## src/rtl/imem_pkg.sv

```systemverilog
`default_nettype none
// ============================================================================
//  Module : imem_pkg
//  Desc   : Shared types and constants for the instruction memory loader.
//  Rev    : 1.0  initial release
// ============================================================================
package imem_pkg;

    localparam int IMEM_ADDR_WIDTH = 5;
    localparam int IMEM_DEPTH      = 2 ** IMEM_ADDR_WIDTH;

    typedef logic [15:0] instr_t;

    typedef enum logic [2:0] {
        IDLE      = 3'd0,
        GET_COUNT = 3'd1,
        GET_HIGH  = 3'd2,
        GET_LOW   = 3'd3,
        RUN       = 3'd4,
        ERROR     = 3'd5
    } loader_state_t;

    // Compared at 9 bits so a count byte can never alias onto a legal depth.
    function automatic logic count_ok(input logic [7:0] n, input int depth);
        logic [8:0] n9;
        n9 = {1'b0, n};
        return (n9 != 9'd0) && (n9 <= 9'(depth));
    endfunction

endpackage
`default_nettype wire

```

## src/rtl/imem_loader_if.sv

```systemverilog
`default_nettype none
// ============================================================================
//  Module : imem_loader_if
//  Desc   : Program byte-stream handshake plus the load-start request.
//  Rev    : 1.0  initial release
// ============================================================================
interface imem_loader_if;
    logic       loadStart;
    logic       byteValid;
    logic [7:0] byteData;
    logic       byteReady;

    modport master (output loadStart, output byteValid, output byteData, input  byteReady);
    modport slave  (input  loadStart, input  byteValid, input  byteData, output byteReady);
endinterface
`default_nettype wire

```

## src/rtl/imem_array.sv

```systemverilog
`default_nettype none
// ============================================================================
//  Module : imem_array
//  Desc   : Instruction storage: sync write, sync clear, async read.
//  Rev    : 1.0  initial release
// ============================================================================
module imem_array
    import imem_pkg::*;
#(
    parameter int ADDR_WIDTH  = IMEM_ADDR_WIDTH,
    parameter int INSTR_WIDTH = 16
) (
    input  wire logic                   clk,
    input  wire logic                   reset,
    input  wire logic                   we_i,
    input  wire logic [ADDR_WIDTH-1:0]  waddr_i,
    input  wire logic [INSTR_WIDTH-1:0] wdata_i,
    input  wire logic [ADDR_WIDTH-1:0]  raddr_i,
    output logic      [INSTR_WIDTH-1:0] rdata_o
);

    localparam int DEPTH = 2 ** ADDR_WIDTH;

    logic [INSTR_WIDTH-1:0] mem_q [DEPTH];

    always_ff @(posedge clk) begin
        if (reset) begin
            for (int i = 0; i < DEPTH; i++) begin
                mem_q[i] <= '0;
            end
        end else if (we_i) begin
            mem_q[waddr_i] <= wdata_i;
        end
    end

    assign rdata_o = mem_q[raddr_i];

endmodule
`default_nettype wire

```

## src/rtl/imem_loader.sv

```systemverilog
`default_nettype none
// ============================================================================
//  Module : imem_loader
//  Desc   : Instruction memory with byte-stream program loader; holds the
//           core in reset until a complete program is resident.
//  Rev    : 1.0  initial release
// ============================================================================
module imem_loader
    import imem_pkg::*;
#(
    parameter int ADDR_WIDTH  = IMEM_ADDR_WIDTH,
    parameter int INSTR_WIDTH = 16
) (
    input  wire logic                   clk,
    input  wire logic                   reset,
    imem_loader_if.slave                ldr,
    input  wire logic [ADDR_WIDTH-1:0]  currentInstructionAddress,
    output logic      [INSTR_WIDTH-1:0] instruction,
    output logic                        cpuReset,
    output logic                        loadDone,
    output logic                        loadError,
    output logic      [ADDR_WIDTH:0]    loadedCount
);

    localparam int                  DEPTH    = 2 ** ADDR_WIDTH;
    localparam logic [ADDR_WIDTH-1:0] ADDR_ONE = 1;
    localparam logic [ADDR_WIDTH:0]   CNT_ONE  = 1;

    loader_state_t          state_q;
    logic [ADDR_WIDTH-1:0]  word_addr_q;
    logic [7:0]             count_q;
    logic [7:0]             high_q;
    logic                   cpu_reset_q;
    logic                   load_done_q;
    logic                   load_error_q;
    logic [ADDR_WIDTH:0]    loaded_count_q;

    logic                   w_xfer;
    logic                   w_we;
    logic                   w_last_word;
    logic [INSTR_WIDTH-1:0] w_wdata;

    assign ldr.byteReady = (state_q == GET_COUNT) || (state_q == GET_HIGH) ||
                           (state_q == GET_LOW);
    assign w_xfer        = ldr.byteValid && ldr.byteReady;
    assign w_we          = (state_q == GET_LOW) && w_xfer;
    assign w_wdata       = {high_q, ldr.byteData};
    assign w_last_word   = (9'(word_addr_q) + 9'd1) == {1'b0, count_q};

    always_ff @(posedge clk) begin
        if (reset) begin
            state_q        <= IDLE;
            word_addr_q    <= '0;
            count_q        <= '0;
            high_q         <= '0;
            cpu_reset_q    <= 1'b1;
            load_done_q    <= 1'b0;
            load_error_q   <= 1'b0;
            loaded_count_q <= '0;
        end else begin
            load_done_q <= 1'b0;
            case (state_q)
                IDLE, RUN, ERROR: begin
                    if (ldr.loadStart) begin
                        state_q        <= GET_COUNT;
                        word_addr_q    <= '0;
                        loaded_count_q <= '0;
                        load_error_q   <= 1'b0;
                        cpu_reset_q    <= 1'b1;
                    end
                end
                GET_COUNT: begin
                    if (w_xfer) begin
                        if (count_ok(ldr.byteData, DEPTH)) begin
                            count_q <= ldr.byteData;
                            state_q <= GET_HIGH;
                        end else begin
                            load_error_q <= 1'b1;
                            state_q      <= ERROR;
                        end
                    end
                end
                GET_HIGH: begin
                    if (w_xfer) begin
                        high_q  <= ldr.byteData;
                        state_q <= GET_LOW;
                    end
                end
                GET_LOW: begin
                    if (w_xfer) begin
                        // A full 32-word load wraps wordAddr to 0, harmless since RUN follows.
                        word_addr_q    <= word_addr_q + ADDR_ONE;
                        loaded_count_q <= loaded_count_q + CNT_ONE;
                        if (w_last_word) begin
                            state_q     <= RUN;
                            cpu_reset_q <= 1'b0;
                            load_done_q <= 1'b1;
                        end else begin
                            state_q <= GET_HIGH;
                        end
                    end
                end
                default: begin
                    state_q     <= IDLE;
                    cpu_reset_q <= 1'b1;
                end
            endcase
        end
    end

    imem_array #(
        .ADDR_WIDTH  (ADDR_WIDTH),
        .INSTR_WIDTH (INSTR_WIDTH)
    ) u_array (
        .clk     (clk),
        .reset   (reset),
        .we_i    (w_we),
        .waddr_i (word_addr_q),
        .wdata_i (w_wdata),
        .raddr_i (currentInstructionAddress),
        .rdata_o (instruction)
    );

    assign cpuReset    = cpu_reset_q;
    assign loadDone    = load_done_q;
    assign loadError   = load_error_q;
    assign loadedCount = loaded_count_q;

endmodule
`default_nettype wire

```

## src/flat_wrapper.sv

```systemverilog
// flat-port wrapper written by rule: the top's interface ports become plain ports
module imem_loader_flat import imem_pkg::*;
#(
    parameter int ADDR_WIDTH  = IMEM_ADDR_WIDTH,
    parameter int INSTR_WIDTH = 16
)
  (clk, reset, currentInstructionAddress, instruction, cpuReset, loadDone, loadError, loadedCount, ldr_loadStart, ldr_byteValid, ldr_byteData, ldr_byteReady);
  imem_loader_if ldr_i ();
  input  wire logic clk;
  input  wire logic reset;
  input  wire logic [ADDR_WIDTH-1:0] currentInstructionAddress;
  output logic      [INSTR_WIDTH-1:0] instruction;
  output logic cpuReset;
  output logic loadDone;
  output logic loadError;
  output logic      [ADDR_WIDTH:0] loadedCount;
  input wire logic [$bits(ldr_i.loadStart)-1:0] ldr_loadStart;
  input wire logic [$bits(ldr_i.byteValid)-1:0] ldr_byteValid;
  input wire logic [$bits(ldr_i.byteData)-1:0] ldr_byteData;
  output wire logic [$bits(ldr_i.byteReady)-1:0] ldr_byteReady;
  assign ldr_i.loadStart = ldr_loadStart;
  assign ldr_i.byteValid = ldr_byteValid;
  assign ldr_i.byteData = ldr_byteData;
  assign ldr_byteReady = ldr_i.byteReady;
  imem_loader #(.ADDR_WIDTH(ADDR_WIDTH), .INSTR_WIDTH(INSTR_WIDTH)) u_core (.clk(clk), .reset(reset), .ldr(ldr_i), .currentInstructionAddress(currentInstructionAddress), .instruction(instruction), .cpuReset(cpuReset), .loadDone(loadDone), .loadError(loadError), .loadedCount(loadedCount));
endmodule
```

## config.mk

```make
export PLATFORM = asap7
export DESIGN_NAME = imem_loader_flat
export DESIGN_NICKNAME = d
export VERILOG_FILES = /design/src/rtl/imem_pkg.sv /design/src/rtl/imem_loader_if.sv /design/src/rtl/imem_array.sv /design/src/rtl/imem_loader.sv /design/src/flat_wrapper.sv
export SDC_FILE = /design/constraint.sdc
export NUM_CORES = 1
export LEC_CHECK = 0
export ABC_AREA = 1
export BUFFER_PORTS_ARGS = -buffer_cell BUFx2_ASAP7_75t_R
export CAP_MARGIN = 20
export CORE_MARGIN = 3
export CORE_UTILIZATION = 45
export CORNER = WC
export DETAILED_ROUTE_END_ITERATION = 16
export GPL_TIMING_DRIVEN = 0
export PLACE_DENSITY_LB_ADDON = 0.15
export SETUP_SLACK_MARGIN = 5.0
export SYNTH_ARGS = -nofsm -noshare
export SYNTH_HDL_FRONTEND = slang
export SYNTH_SLANG_ARGS = --single-unit
```

## constraint.sdc

```tcl
# times in ps, capacitances in fF
create_clock -name clk -period 860 [get_ports clk]
set_input_delay 172 -clock clk [delete_from_list [all_inputs] [get_ports clk]]
set_output_delay 172 -clock clk [all_outputs]
set_load 0.5 [all_outputs]
```

==> metrics.md, run 1 <==
| Metric | Value |
|---|---|
| Post-CTS Hold Buffers | `0` |
| DR iter-0 viols | `494` |
| Wl on M2 | `4330 um` |
| Std-Cell Rows | `108` |
| Yosys Warn Count | `1` |
| M3 wire length | `5870 um` |
| Final RePlAce weighted congestion | `0.642` |
| Core Area | `861 um^2` |
| Worst Skew | `17.2 ps` |
| Synthesized-area fraction occupied by and/or/nand/nor cells | `0.231` |
| Setup crit start kind | `input port` |
| Top post-synthesis cells by area | `DFFHQNx1 (40%), AO21x1 (12%), OAI21x1 (12%), NAND2x1 (12%), AND2x2 (5.2%)` |
| Die W | `35.6 um` |
| Crit path max fanout | `10` |
| Worst min path class | `reg2reg` |
| R2R Path End | `u_core.u_array.mem_q[30][12]$_SDFFCE_PN0P_` |
| Total Negative Setup Slacks | `0 ps` |
| Post-DRT Antenna Nets | `0` |
| Register bit count reported by yosys | `545` |
| Placed instance area | `405 um^2` |
| Global-route wire length before repair | `16,300 um` |
| Critical Path Sink | `instruction[7]` |
| Setup crit end kind | `output pin` |
| Worst-margin pin slew | `172 ps` |
| Port Buf Inserts | `34` |
| Final Cycle Share | `0.988` |
| DR pass1 iterations | `5` |
| CTS Buf Count | `31` |
| DP Worst Slack | `9.04 ps` |
| Non-Filler Instances | `3,364` |
| RSZ-0062 raised after global routing | `false` |
| Final min period | `850 ps` |
| Mapped Nets | `3,019` |
| Util after Layout | `0.486` |
| Area taken by multi-input logic gates | `208 um^2` |
| Tot Pwr | `1.30 mW` |
| DPL Wire Length | `8650 um` |
| Leakage | `5470 nW` |
| Main combinational cell family by area after synthesis | `compound AO/OA/AOI/OAI gates` |
| Hold Vio Cnt, Final | `0` |
| Finish-stage setup viols | `0` |
| Sequential area share after synthesis | `0.403` |
| Die H | `35.6 um` |
| CTS Sinks | `545` |
| Power Density | `3100 nW/um^2` |
| Mapped Area | `394 um^2` |
| H-tree lvl count | `1` |
| Post-synth top area share | `0.403` |
| Cells after Synth | `3,002` |
| Max Buffers Root-to-Sink | `3` |
| Final WL | `11,700 um` |
| Post-synthesis xor/xnor area fraction | `0.000407` |
| Ant. Diodes | `0` |
| DR DRC count | `0` |
| Worst Path Arrival | `678 ps` |
| Hold_ws | `74.7 ps` |
| Max transition margin | `0.463` |
| P&R area growth vs syn | `6.27%` |
| Post-cts resize count | `0` |
| Post-synthesis compound-gate area fraction | `0.296` |
| Root buf cell | `BUFx8` |
| TritonCTS clock tree | `done` |
| Critical Path Source | `currentInstructionAddress[1]` |
| RR Startpoint | `u_core.state_q[0]$_SDFFE_PP0P_` |
| Die area | `1270 um^2` |
| Fin area | `419 um^2` |
| Layout fillers | `4,384` |
| Detailed-route wire length per cell | `3.48 um` |
| Critical Path RT | `688 ps` |
| Commonest cells after routing, fill and taps aside | `AO21x1 (545), DFFHQNx1 (545), NAND2x1 (541)` |
| Peak Freq | `1.18 GHz` |
| Final setup margin | `10.2 ps` |
| Synth cell types | `31` |
| Worst skew pair latency | `152 ps` |
| Share of cells above drive strength 1 | `0.217` |
| Clock transition at the registers of the reported paths | `25 ps` |
| Slew Limit Fails | `0` |
| Setup bufs post-CTS | `0` |
| Kind of critical path | `in2out` |
| GRT Total Usage | `0.107` |
| Uppermost routed layer | `M7` |
| Syn Area/Cell | `0.131 um^2` |
| WL M4 | `1150 um` |
| Via count | `28,000` |
| Placed cells | `3,307` |
| R2R cell count | `11` |
| Worst vdd ir | `1530 uV` |
| Sequential Area | `159 um^2` |
| Starting density of the core | `0.458` |
| Final layout net count | `3,086` |
| Vias/cell | `8.34` |
| Grt total ovfl | `0` |
| Register-to-register setup slack | `237 ps` |
| Largest net degree at the start of global routing | `24` |
| Cell taking the most area after synthesis | `DFFHQNx1` |
| Number of global-route vias before repair | `24,700` |
| IO Count | `43` |
| Status | `finished, final reports clean` |
| Area share of fa/ha/maj cells after synthesis | `0` |
| Max-cap viol count | `0` |
## kinds of logic (layout without fill, tap and decap cells)
| group | Yosys count | in the layout |
|---|---|---|
| buffers and inverters | 337 | 428 |
| xor gates and xnor gates | 1 | 1 |
| DFF | 545 | 545 |
| AOI/OAI and AO/OA | 1108 | 1108 |
| and+or+nand+nor | 1011 | 1011 |
## per-layer routing
layer | global-route usage | vias to the layer above
M7 | 0 | -
M6 | 0 | 2
M5 | 0.0203 | 8
M4 | 0.0237 | 180
M3 | 0.229 | 1738
M2 | 0.240 | 16000
M1 | - | 10100
## cells in the mapped netlist, drive strengths merged
cell	number
XOR2	1
NOR2	165
AOI21	17
OA21	10
DFFHQN	545
BUF	290
NOR3	4
INV	47
AND3	31
AOI211	2
AO21	545
OAI22	112
AO22	4
OAI21	406
OA211	10
OR3	1
AND2	260
OR2	2
AOI22	2
NAND2	543
NAND3	5
## cell type report
class,instances,share of cell area
Inverter,47,0.00501
Buffer,290,0.0608
Multi-Input combinational cell,2120,0.496
Tap cell,271,0.0189
Clock inverter,5,0.00104
Sequential cell,545,0.379
Clock buffer,52,0.0332
Timing Repair Buffer,34,0.00592
## how the worst min path moves through the flow
| stage | from | to | depth (start not counted) |
|---|---|---|---|
| 2_1_floorplan | u_core.u_array.mem_q[0][10]$_SDFFCE_PN0P_ | u_core.u_array.mem_q[0][10]$_SDFFCE_PN0P_ | 1 |
| 3_3_place_gp | u_core.u_array.mem_q[8][11]$_SDFFCE_PN0P_ | u_core.u_array.mem_q[8][11]$_SDFFCE_PN0P_ | 1 |
| 3_5_place_dp | u_core.u_array.mem_q[20][5]$_SDFFCE_PN0P_ | u_core.u_array.mem_q[20][5]$_SDFFCE_PN0P_ | 1 |
| 4_1_cts | ldr_byteData[1] | u_core.count_q[1]$_SDFFE_PP0P_ | 3 |
| 5_1_grt | ldr_byteData[1] | u_core.u_array.mem_q[3][1]$_SDFFCE_PN0P_ | 2 |
| 6_report | u_core.u_array.mem_q[20][5]$_SDFFCE_PN0P_ | u_core.u_array.mem_q[20][5]$_SDFFCE_PN0P_ | 1 |
## power by group
part	switching, mW	total (mW)	internal, mW
logic	0.135	0.208	0.0687
registers	0.00412	0.605	0.599
clock network	0.215	0.485	0.270
total	0.354	1.30	0.938
## critical path, stage by stage
cell,delay (ps)
BUFx2,29
INVx1,82
BUFx3,83
BUFx2,69
AO21x1,42
OAI22x1,26
NAND2x1,26
AO21x1,48
AO21x1,38
NAND2x1,21
BUFx2,33
## sequential cells by signal, indices dropped and copies added (netlist names)
register              flops
u_core.high_q             8
u_core.word_addr_q        5
u_core.loadedCount        6
u_core.state_q            3
u_core.count_q            8
u_core.loadDone           1
u_core.loadError          1
u_core.u_array.mem_q    512
u_core.cpuReset           1
No activity file was read; power rests on OpenSTA's default activity.
==> run 2: changes to the inputs <==
Settings changed: CTS_BUF_LIST set to BUFx2_ASAP7_75t_R BUFx4_ASAP7_75t_R BUFx8_ASAP7_75t_R.
==> run 2 against run 1 <==
  * Sequential share of layout area fell by 0.29 points
  * Sequential cell count did not move
  * Clock skew fell by 8.7 ps
  * Total power rose by 2.0%
  * Critical path type unchanged
  * Critical endpoint is now instruction[4]
==> metrics.md, run 2 (synthesized netlist as in run 1, its figures left out) <==
| Metric | Value |
|---|---|
| Die area | `1270 um^2 (unchanged)` |
| Global-route wire length before repair | `16,500 um (+0.89%)` |
| Final WL | `11,800 um (+0.91%)` |
| Register-to-register setup slack | `244 ps (+8 ps)` |
| CTS Buf Count | `70 (+130%)` |
| Root buf cell | `BUFx8` |
| Finish-stage setup viols | `0 (unchanged)` |
| Slew Limit Fails | `0 (unchanged)` |
| Number of global-route vias before repair | `25,100 (+1.5%)` |
| Largest regs | `u_core.u_array.mem_q x512, u_core.count_q x8, u_core.high_q x8` |
| Post-CTS Hold Buffers | `0 (unchanged)` |
| Via count | `28,300 (+0.85%)` |
| Register name with the most flops | `u_core.u_array.mem_q` |
| Critical Path Source | `currentInstructionAddress[1]` |
| Final min period | `847 ps (-2.71 ps)` |
| Critical Path Sink | `instruction[4]` |
| Std-Cell Rows | `108 (unchanged)` |
| Setup crit start kind | `input port` |
| Max Buffers Root-to-Sink | `3 (unchanged)` |
| DPL Wire Length | `8650 um (unchanged)` |
| Non-Filler Instances | `3,425 (+1.8%)` |
| Tot Pwr | `1.32 mW (+2.0%)` |
| Worst-margin pin slew | `176 ps (+4.24 ps)` |
| Clock transition at the registers of the reported paths | `23 ps (-2 ps)` |
| CTS Sinks | `545 (unchanged)` |
| Placed cells | `3,307 (unchanged)` |
| Core Area | `861 um^2 (unchanged)` |
| DR pass1 iterations | `5 (unchanged)` |
| Total Negative Setup Slacks | `0 ps (unchanged)` |
| Hold Vio Cnt, Final | `0 (unchanged)` |
| Final layout net count | `3,125 (+1.3%)` |
| Final setup margin | `12.9 ps (+2.71 ps)` |
| Final RePlAce weighted congestion | `0.642 (unchanged)` |
| Worst Skew | `8.50 ps (-8.69 ps)` |
| Die W | `35.6 um (unchanged)` |
| Worst min path class | `reg2reg` |
| Status | `finished, final reports clean` |
| Setup crit end kind | `output pin` |
| DR DRC count | `0 (unchanged)` |
| DP Worst Slack | `9.04 ps (unchanged)` |
| Starting density of the core | `0.458 (unchanged)` |
| Power Density | `3130 nW/um^2 (+1.2%)` |
| Max transition margin | `0.450 (-0.0133)` |
| Port Buf Inserts | `34 (unchanged)` |
| Largest net degree at the start of global routing | `12 (-50%)` |
| Placed instance area | `405 um^2 (unchanged)` |
| Worst Path Arrival | `675 ps (-3 ps)` |
| DR iter-0 viols | `393 (-20%)` |
| Die H | `35.6 um (unchanged)` |
| Hold path cells | `1 (unchanged)` |
| RR Startpoint | `u_core.state_q[0]$_SDFFE_PP0P_` |
| Final Cycle Share | `0.985 (-0.00315)` |
| H-tree lvl count | `3 (+2)` |
| Worst skew pair latency | `131 ps (-21 ps)` |
| IO Count | `43 (unchanged)` |
| Critical Path RT | `688 ps (about the same)` |
| Share of cells above drive strength 1 | `0.232 (+0.0151)` |
| TritonCTS clock tree | `done` |
| R2R cell count | `11 (unchanged)` |
| Kind of critical path | `in2out` |
| Crit path max fanout | `10 (unchanged)` |
| Max-cap viol count | `0 (unchanged)` |
| GRT Total Usage | `0.108 (+0.00156)` |
| Layout fillers | `4,414 (+0.68%)` |
| Post-DRT Antenna Nets | `0 (unchanged)` |
| P&R area growth vs syn | `7.10%` |
| Grt total ovfl | `0 (unchanged)` |
| Worst vdd ir | `1340 uV (-13%)` |
| Peak Freq | `1.18 GHz (+0.32%)` |
| Leakage | `5480 nW (+0.28%)` |
| Detailed-route wire length per cell | `3.45 um (-0.88%)` |
| Max reg flops | `512 (unchanged)` |
| Commonest cells after routing, fill and taps aside | `AO21x1 (545), DFFHQNx1 (545), NAND2x1 (541)` |
| Vias/cell | `8.26 (-0.95%)` |
| R2R Path End | `u_core.u_array.mem_q[30][8]$_SDFFCE_PN0P_` |
| Ant. Diodes | `0 (unchanged)` |
| RSZ-0062 raised after global routing | `false` |
| Fin area | `422 um^2 (+0.78%)` |
==> run 2: through the flow <==
step / util / hold WS (ps)
5_1_grt: 0.490 / 76.9
6_report: 0.490 / 74.9
3_5_place_dp: 0.470 / 75.3
2_1_floorplan: - / 72.8
4_1_cts: 0.490 / 75.6
3_3_place_gp: 0.470 / 74.3
==> run 2: critical path: stages <==
cell and delay (ps):
BUFx2 28, INVx1 83, BUFx3 85, BUFx2 70, AO21x1 40, OAI22x1 24
NAND2x1 26, AO21x1 40, AO21x1 38, NAND2x1 24, BUFx2 35
==> run 2: area by class of cell <==
type,count,area [um^2],share of cell area
timing repair buffer,34,2.48,0.00587
clock buffer,107,16.9,0.0400
tap,271,7.90,0.0187
inverter,47,2.10,0.00497
buffer,290,25.5,0.0603
clock inverter,11,0.714,0.00169
sequential,545,159,0.376
multi-input combinational,2120,208,0.492
==> run 2: worst min path at each step <==
stage	start	endpoint	slack, ps
floorplan	u_core.u_array.mem_q[0][10]$_SDFFCE_PN0P_	u_core.u_array.mem_q[0][10]$_SDFFCE_PN0P_	73
global placement	u_core.u_array.mem_q[8][11]$_SDFFCE_PN0P_	u_core.u_array.mem_q[8][11]$_SDFFCE_PN0P_	74
detailed placement	u_core.u_array.mem_q[20][5]$_SDFFCE_PN0P_	u_core.u_array.mem_q[20][5]$_SDFFCE_PN0P_	75
CTS	u_core.u_array.mem_q[20][5]$_SDFFCE_PN0P_	u_core.u_array.mem_q[20][5]$_SDFFCE_PN0P_	76
global route	u_core.u_array.mem_q[25][10]$_SDFFCE_PN0P_	u_core.u_array.mem_q[25][10]$_SDFFCE_PN0P_	77
finish	u_core.u_array.mem_q[20][5]$_SDFFCE_PN0P_	u_core.u_array.mem_q[20][5]$_SDFFCE_PN0P_	75
==> run 2: repair_timing <==
action                     in CTS  in global routing
setup buffers                   0                  0
setup endpoints to repair       0                 12
resized for setup               0                  1
hold endpoints to repair        0                  0
==> run 2: power by group <==
part,internal [mW],switching (mW),leakage (nW)
clock,0.292,0.217,320
combinational,0.0687,0.135,3800
sequential,0.600,0.00413,1370
total,0.961,0.357,5480
==> run 2: routing by layer <==
metal | vias to the layer above | routed length (um) | GRT usage
M5 | 6 | 390 | 0.0241
M7 | - | 4 | 0
M1 | 10200 | - | -
M2 | 16000 | 4360 | 0.239
M4 | 268 | 1160 | 0.0286
M6 | 2 | 0 | 0
M3 | 1812 | 5910 | 0.230
==> run 3: changes to the inputs <==
Settings changed: CORE_UTILIZATION 45 to 62.
==> run 3 against run 2 <==
  * Critical path depth unchanged
  * Die area decreased by 23%
  * Sequential power about the same
  * Critical endpoint is now instruction[6]
  * Largest power group unchanged
==> metrics.md, run 3 (synthesized netlist as in run 1, its figures left out) <==
| Metric | Value |
|---|---|
| Core Area | `625 um^2 (-27%)` |
| Leakage | `5480 nW (about the same)` |
| CTS Sinks | `545 (unchanged)` |
| Hold Vio Cnt, Final | `0 (unchanged)` |
| Detailed-route wire length per cell | `3.23 um (-6.4%)` |
| Std-Cell Rows | `92 (-15%)` |
| P&R area growth vs syn | `6.77%` |
| Slew Limit Fails | `0 (unchanged)` |
| Port Buf Inserts | `34 (unchanged)` |
| Via count | `28,300 (+0.11%)` |
| Critical Path Sink | `instruction[6]` |
| IO Count | `43 (unchanged)` |
| Worst-margin pin slew | `165 ps (-11.3 ps)` |
| Final layout net count | `3,124 (-0.032%)` |
| Peak Freq | `1.21 GHz (+2.5%)` |
| Post-DRT Antenna Nets | `0 (unchanged)` |
| Global-route wire length before repair | `15,600 um (-5.5%)` |
| Largest regs | `u_core.u_array.mem_q x512, u_core.count_q x8, u_core.high_q x8` |
| Kind of critical path | `in2out` |
| Share of cells above drive strength 1 | `0.232 (about the same)` |
| Power Density | `3130 nW/um^2 (-0.12%)` |
| Max-cap viol count | `0 (unchanged)` |
| Final min period | `826 ps (-20.6 ps)` |
| Die W | `31.2 um (-12%)` |
| Root buf cell | `BUFx8` |
| Largest net degree at the start of global routing | `12 (unchanged)` |
| DR DRC count | `0 (unchanged)` |
| H-tree lvl count | `3 (unchanged)` |
| Final Cycle Share | `0.961 (-0.0239)` |
| R2R Path End | `u_core.u_array.mem_q[30][5]$_SDFFCE_PN0P_` |
| Die area | `975 um^2 (-23%)` |
| R2R cell count | `11 (unchanged)` |
| Worst Skew | `7.65 ps (-0.845 ps)` |
| Critical Path Source | `currentInstructionAddress[1]` |
| Worst vdd ir | `1290 uV (-3.4%)` |
| Register name with the most flops | `u_core.u_array.mem_q` |
| Setup crit start kind | `input port` |
| Layout fillers | `3,204 (-27%)` |
| Worst skew pair latency | `129 ps (-2 ps)` |
| Total Negative Setup Slacks | `0 ps (unchanged)` |
| DPL Wire Length | `7990 um (-7.6%)` |
| DR pass1 iterations | `5 (unchanged)` |
| Worst Path Arrival | `655 ps (-21 ps)` |
| GRT Total Usage | `0.131 (+0.0228)` |
| RSZ-0062 raised after global routing | `false` |
| Register-to-register setup slack | `261 ps (+16 ps)` |
| Util after Layout | `0.674 (+0.183)` |
| Setup crit end kind | `output pin` |
| RR Startpoint | `u_core.state_q[0]$_SDFFE_PP0P_` |
| Finish-stage setup viols | `0 (unchanged)` |
| Status | `finished, final reports clean` |
| Final RePlAce weighted congestion | `0.632 (-1.5%)` |
| Critical Path RT | `688 ps (about the same)` |
| Grt total ovfl | `0 (unchanged)` |
| CTS Buf Count | `69 (-1.4%)` |
| TritonCTS clock tree | `done` |
| Number of global-route vias before repair | `25,300 (+1.1%)` |
| Fin area | `421 um^2 (-0.30%)` |
| Vias/cell | `8.37 (+1.3%)` |
| Max transition margin | `0.485 (+0.0352)` |
| Crit path max fanout | `10 (unchanged)` |
| Hold path cells | `1 (unchanged)` |
| Worst min path class | `reg2reg` |
| Final WL | `10,900 um (-7.6%)` |
| Starting density of the core | `0.631 (+0.173)` |
| Max Buffers Root-to-Sink | `3 (unchanged)` |
| DR iter-0 viols | `511 (+30%)` |
| Max reg flops | `512 (unchanged)` |
| Placed instance area | `404 um^2 (-0.29%)` |
| Die H | `31.2 um (-12%)` |
| Clock transition at the registers of the reported paths | `23 ps (about the same)` |
| Ant. Diodes | `0 (unchanged)` |
| Commonest cells after routing, fill and taps aside | `AO21x1 (545), DFFHQNx1 (545), NAND2x1 (541)` |
run 3: changes by cell type in the layout (fill, tap and decap cells not counted), sizes merged:
cell / delta
INV: -9
BUF: +8
run 3: per-layer routing:
layer,up-vias,GRT usage,routed length (um)
M6,0,0,20
M1,10200,-,-
M5,16,0.0338,425
M7,-,0,0
M2,15600,0.278,3440
M3,2220,0.277,5420
M4,321,0.0463,1630
run 3: through the flow:
step                worst slack, ps  power (mW)  hold slack [ps]  std cells
floorplan                       227       0.780             72.8       3002
global placement               9.02       0.826             74.3       3267
detailed placement             11.7       0.828             75.0       3267
CTS                            10.4        1.31             75.5       3384
global route                   27.3        1.34             76.8       3384
finish                         33.5        1.32             74.9       3384
run 3: timing repair:
item,4_1_cts,5_1_grt
setup buffers,0,0
hold buffers,0,0
endpoints found under the setup margin,0,10
resized for setup,0,1
run 3: worst min-delay path by stage:
stage | to | slack [ps] | startpoint
after CTS | u_core.u_array.mem_q[4][10]$_SDFFCE_PN0P_ | 76 | u_core.u_array.mem_q[4][10]$_SDFFCE_PN0P_
after floorplan | u_core.u_array.mem_q[0][10]$_SDFFCE_PN0P_ | 73 | u_core.u_array.mem_q[0][10]$_SDFFCE_PN0P_
after global routing | u_core.u_array.mem_q[8][12]$_SDFFCE_PN0P_ | 77 | u_core.u_array.mem_q[8][12]$_SDFFCE_PN0P_
after detailed placement | u_core.u_array.mem_q[0][8]$_SDFFCE_PN0P_ | 75 | u_core.u_array.mem_q[0][8]$_SDFFCE_PN0P_
after global placement | u_core.u_array.mem_q[0][4]$_SDFFCE_PN0P_ | 74 | u_core.u_array.mem_q[0][4]$_SDFFCE_PN0P_
final | u_core.u_array.mem_q[8][8]$_SDFFCE_PN0P_ | 75 | u_core.u_array.mem_q[8][8]$_SDFFCE_PN0P_
run 3: power breakdown:
part	switching, mW	total [mW]	internal (mW)
clock	0.211	0.506	0.294
combinational	0.133	0.206	0.0687
sequential	0.00416	0.606	0.600
run 3: layout make-up:
class	count	area (um^2)	share of cell area
repair buffers	34	2.48	0.00589
multi-input cells	2120	208	0.494
inverters	47	2.11	0.00502
plain buffers	290	25.5	0.0605
flip-flops and latches	545	159	0.377
clock buffers	115	17.4	0.0412
clock inverters	2	0.117	0.000277
well taps	231	6.74	0.0160
run 3: worst max-delay path, cell delays in order:
cell and delay [ps]:
BUFx2 26, BUFx2 71, BUFx2 85, BUFx2 72, AO21x1 39, OAI22x1 19, NAND2x1 17, AO21x1 43
AO21x1 45, NAND2x1 25, BUFx2 34
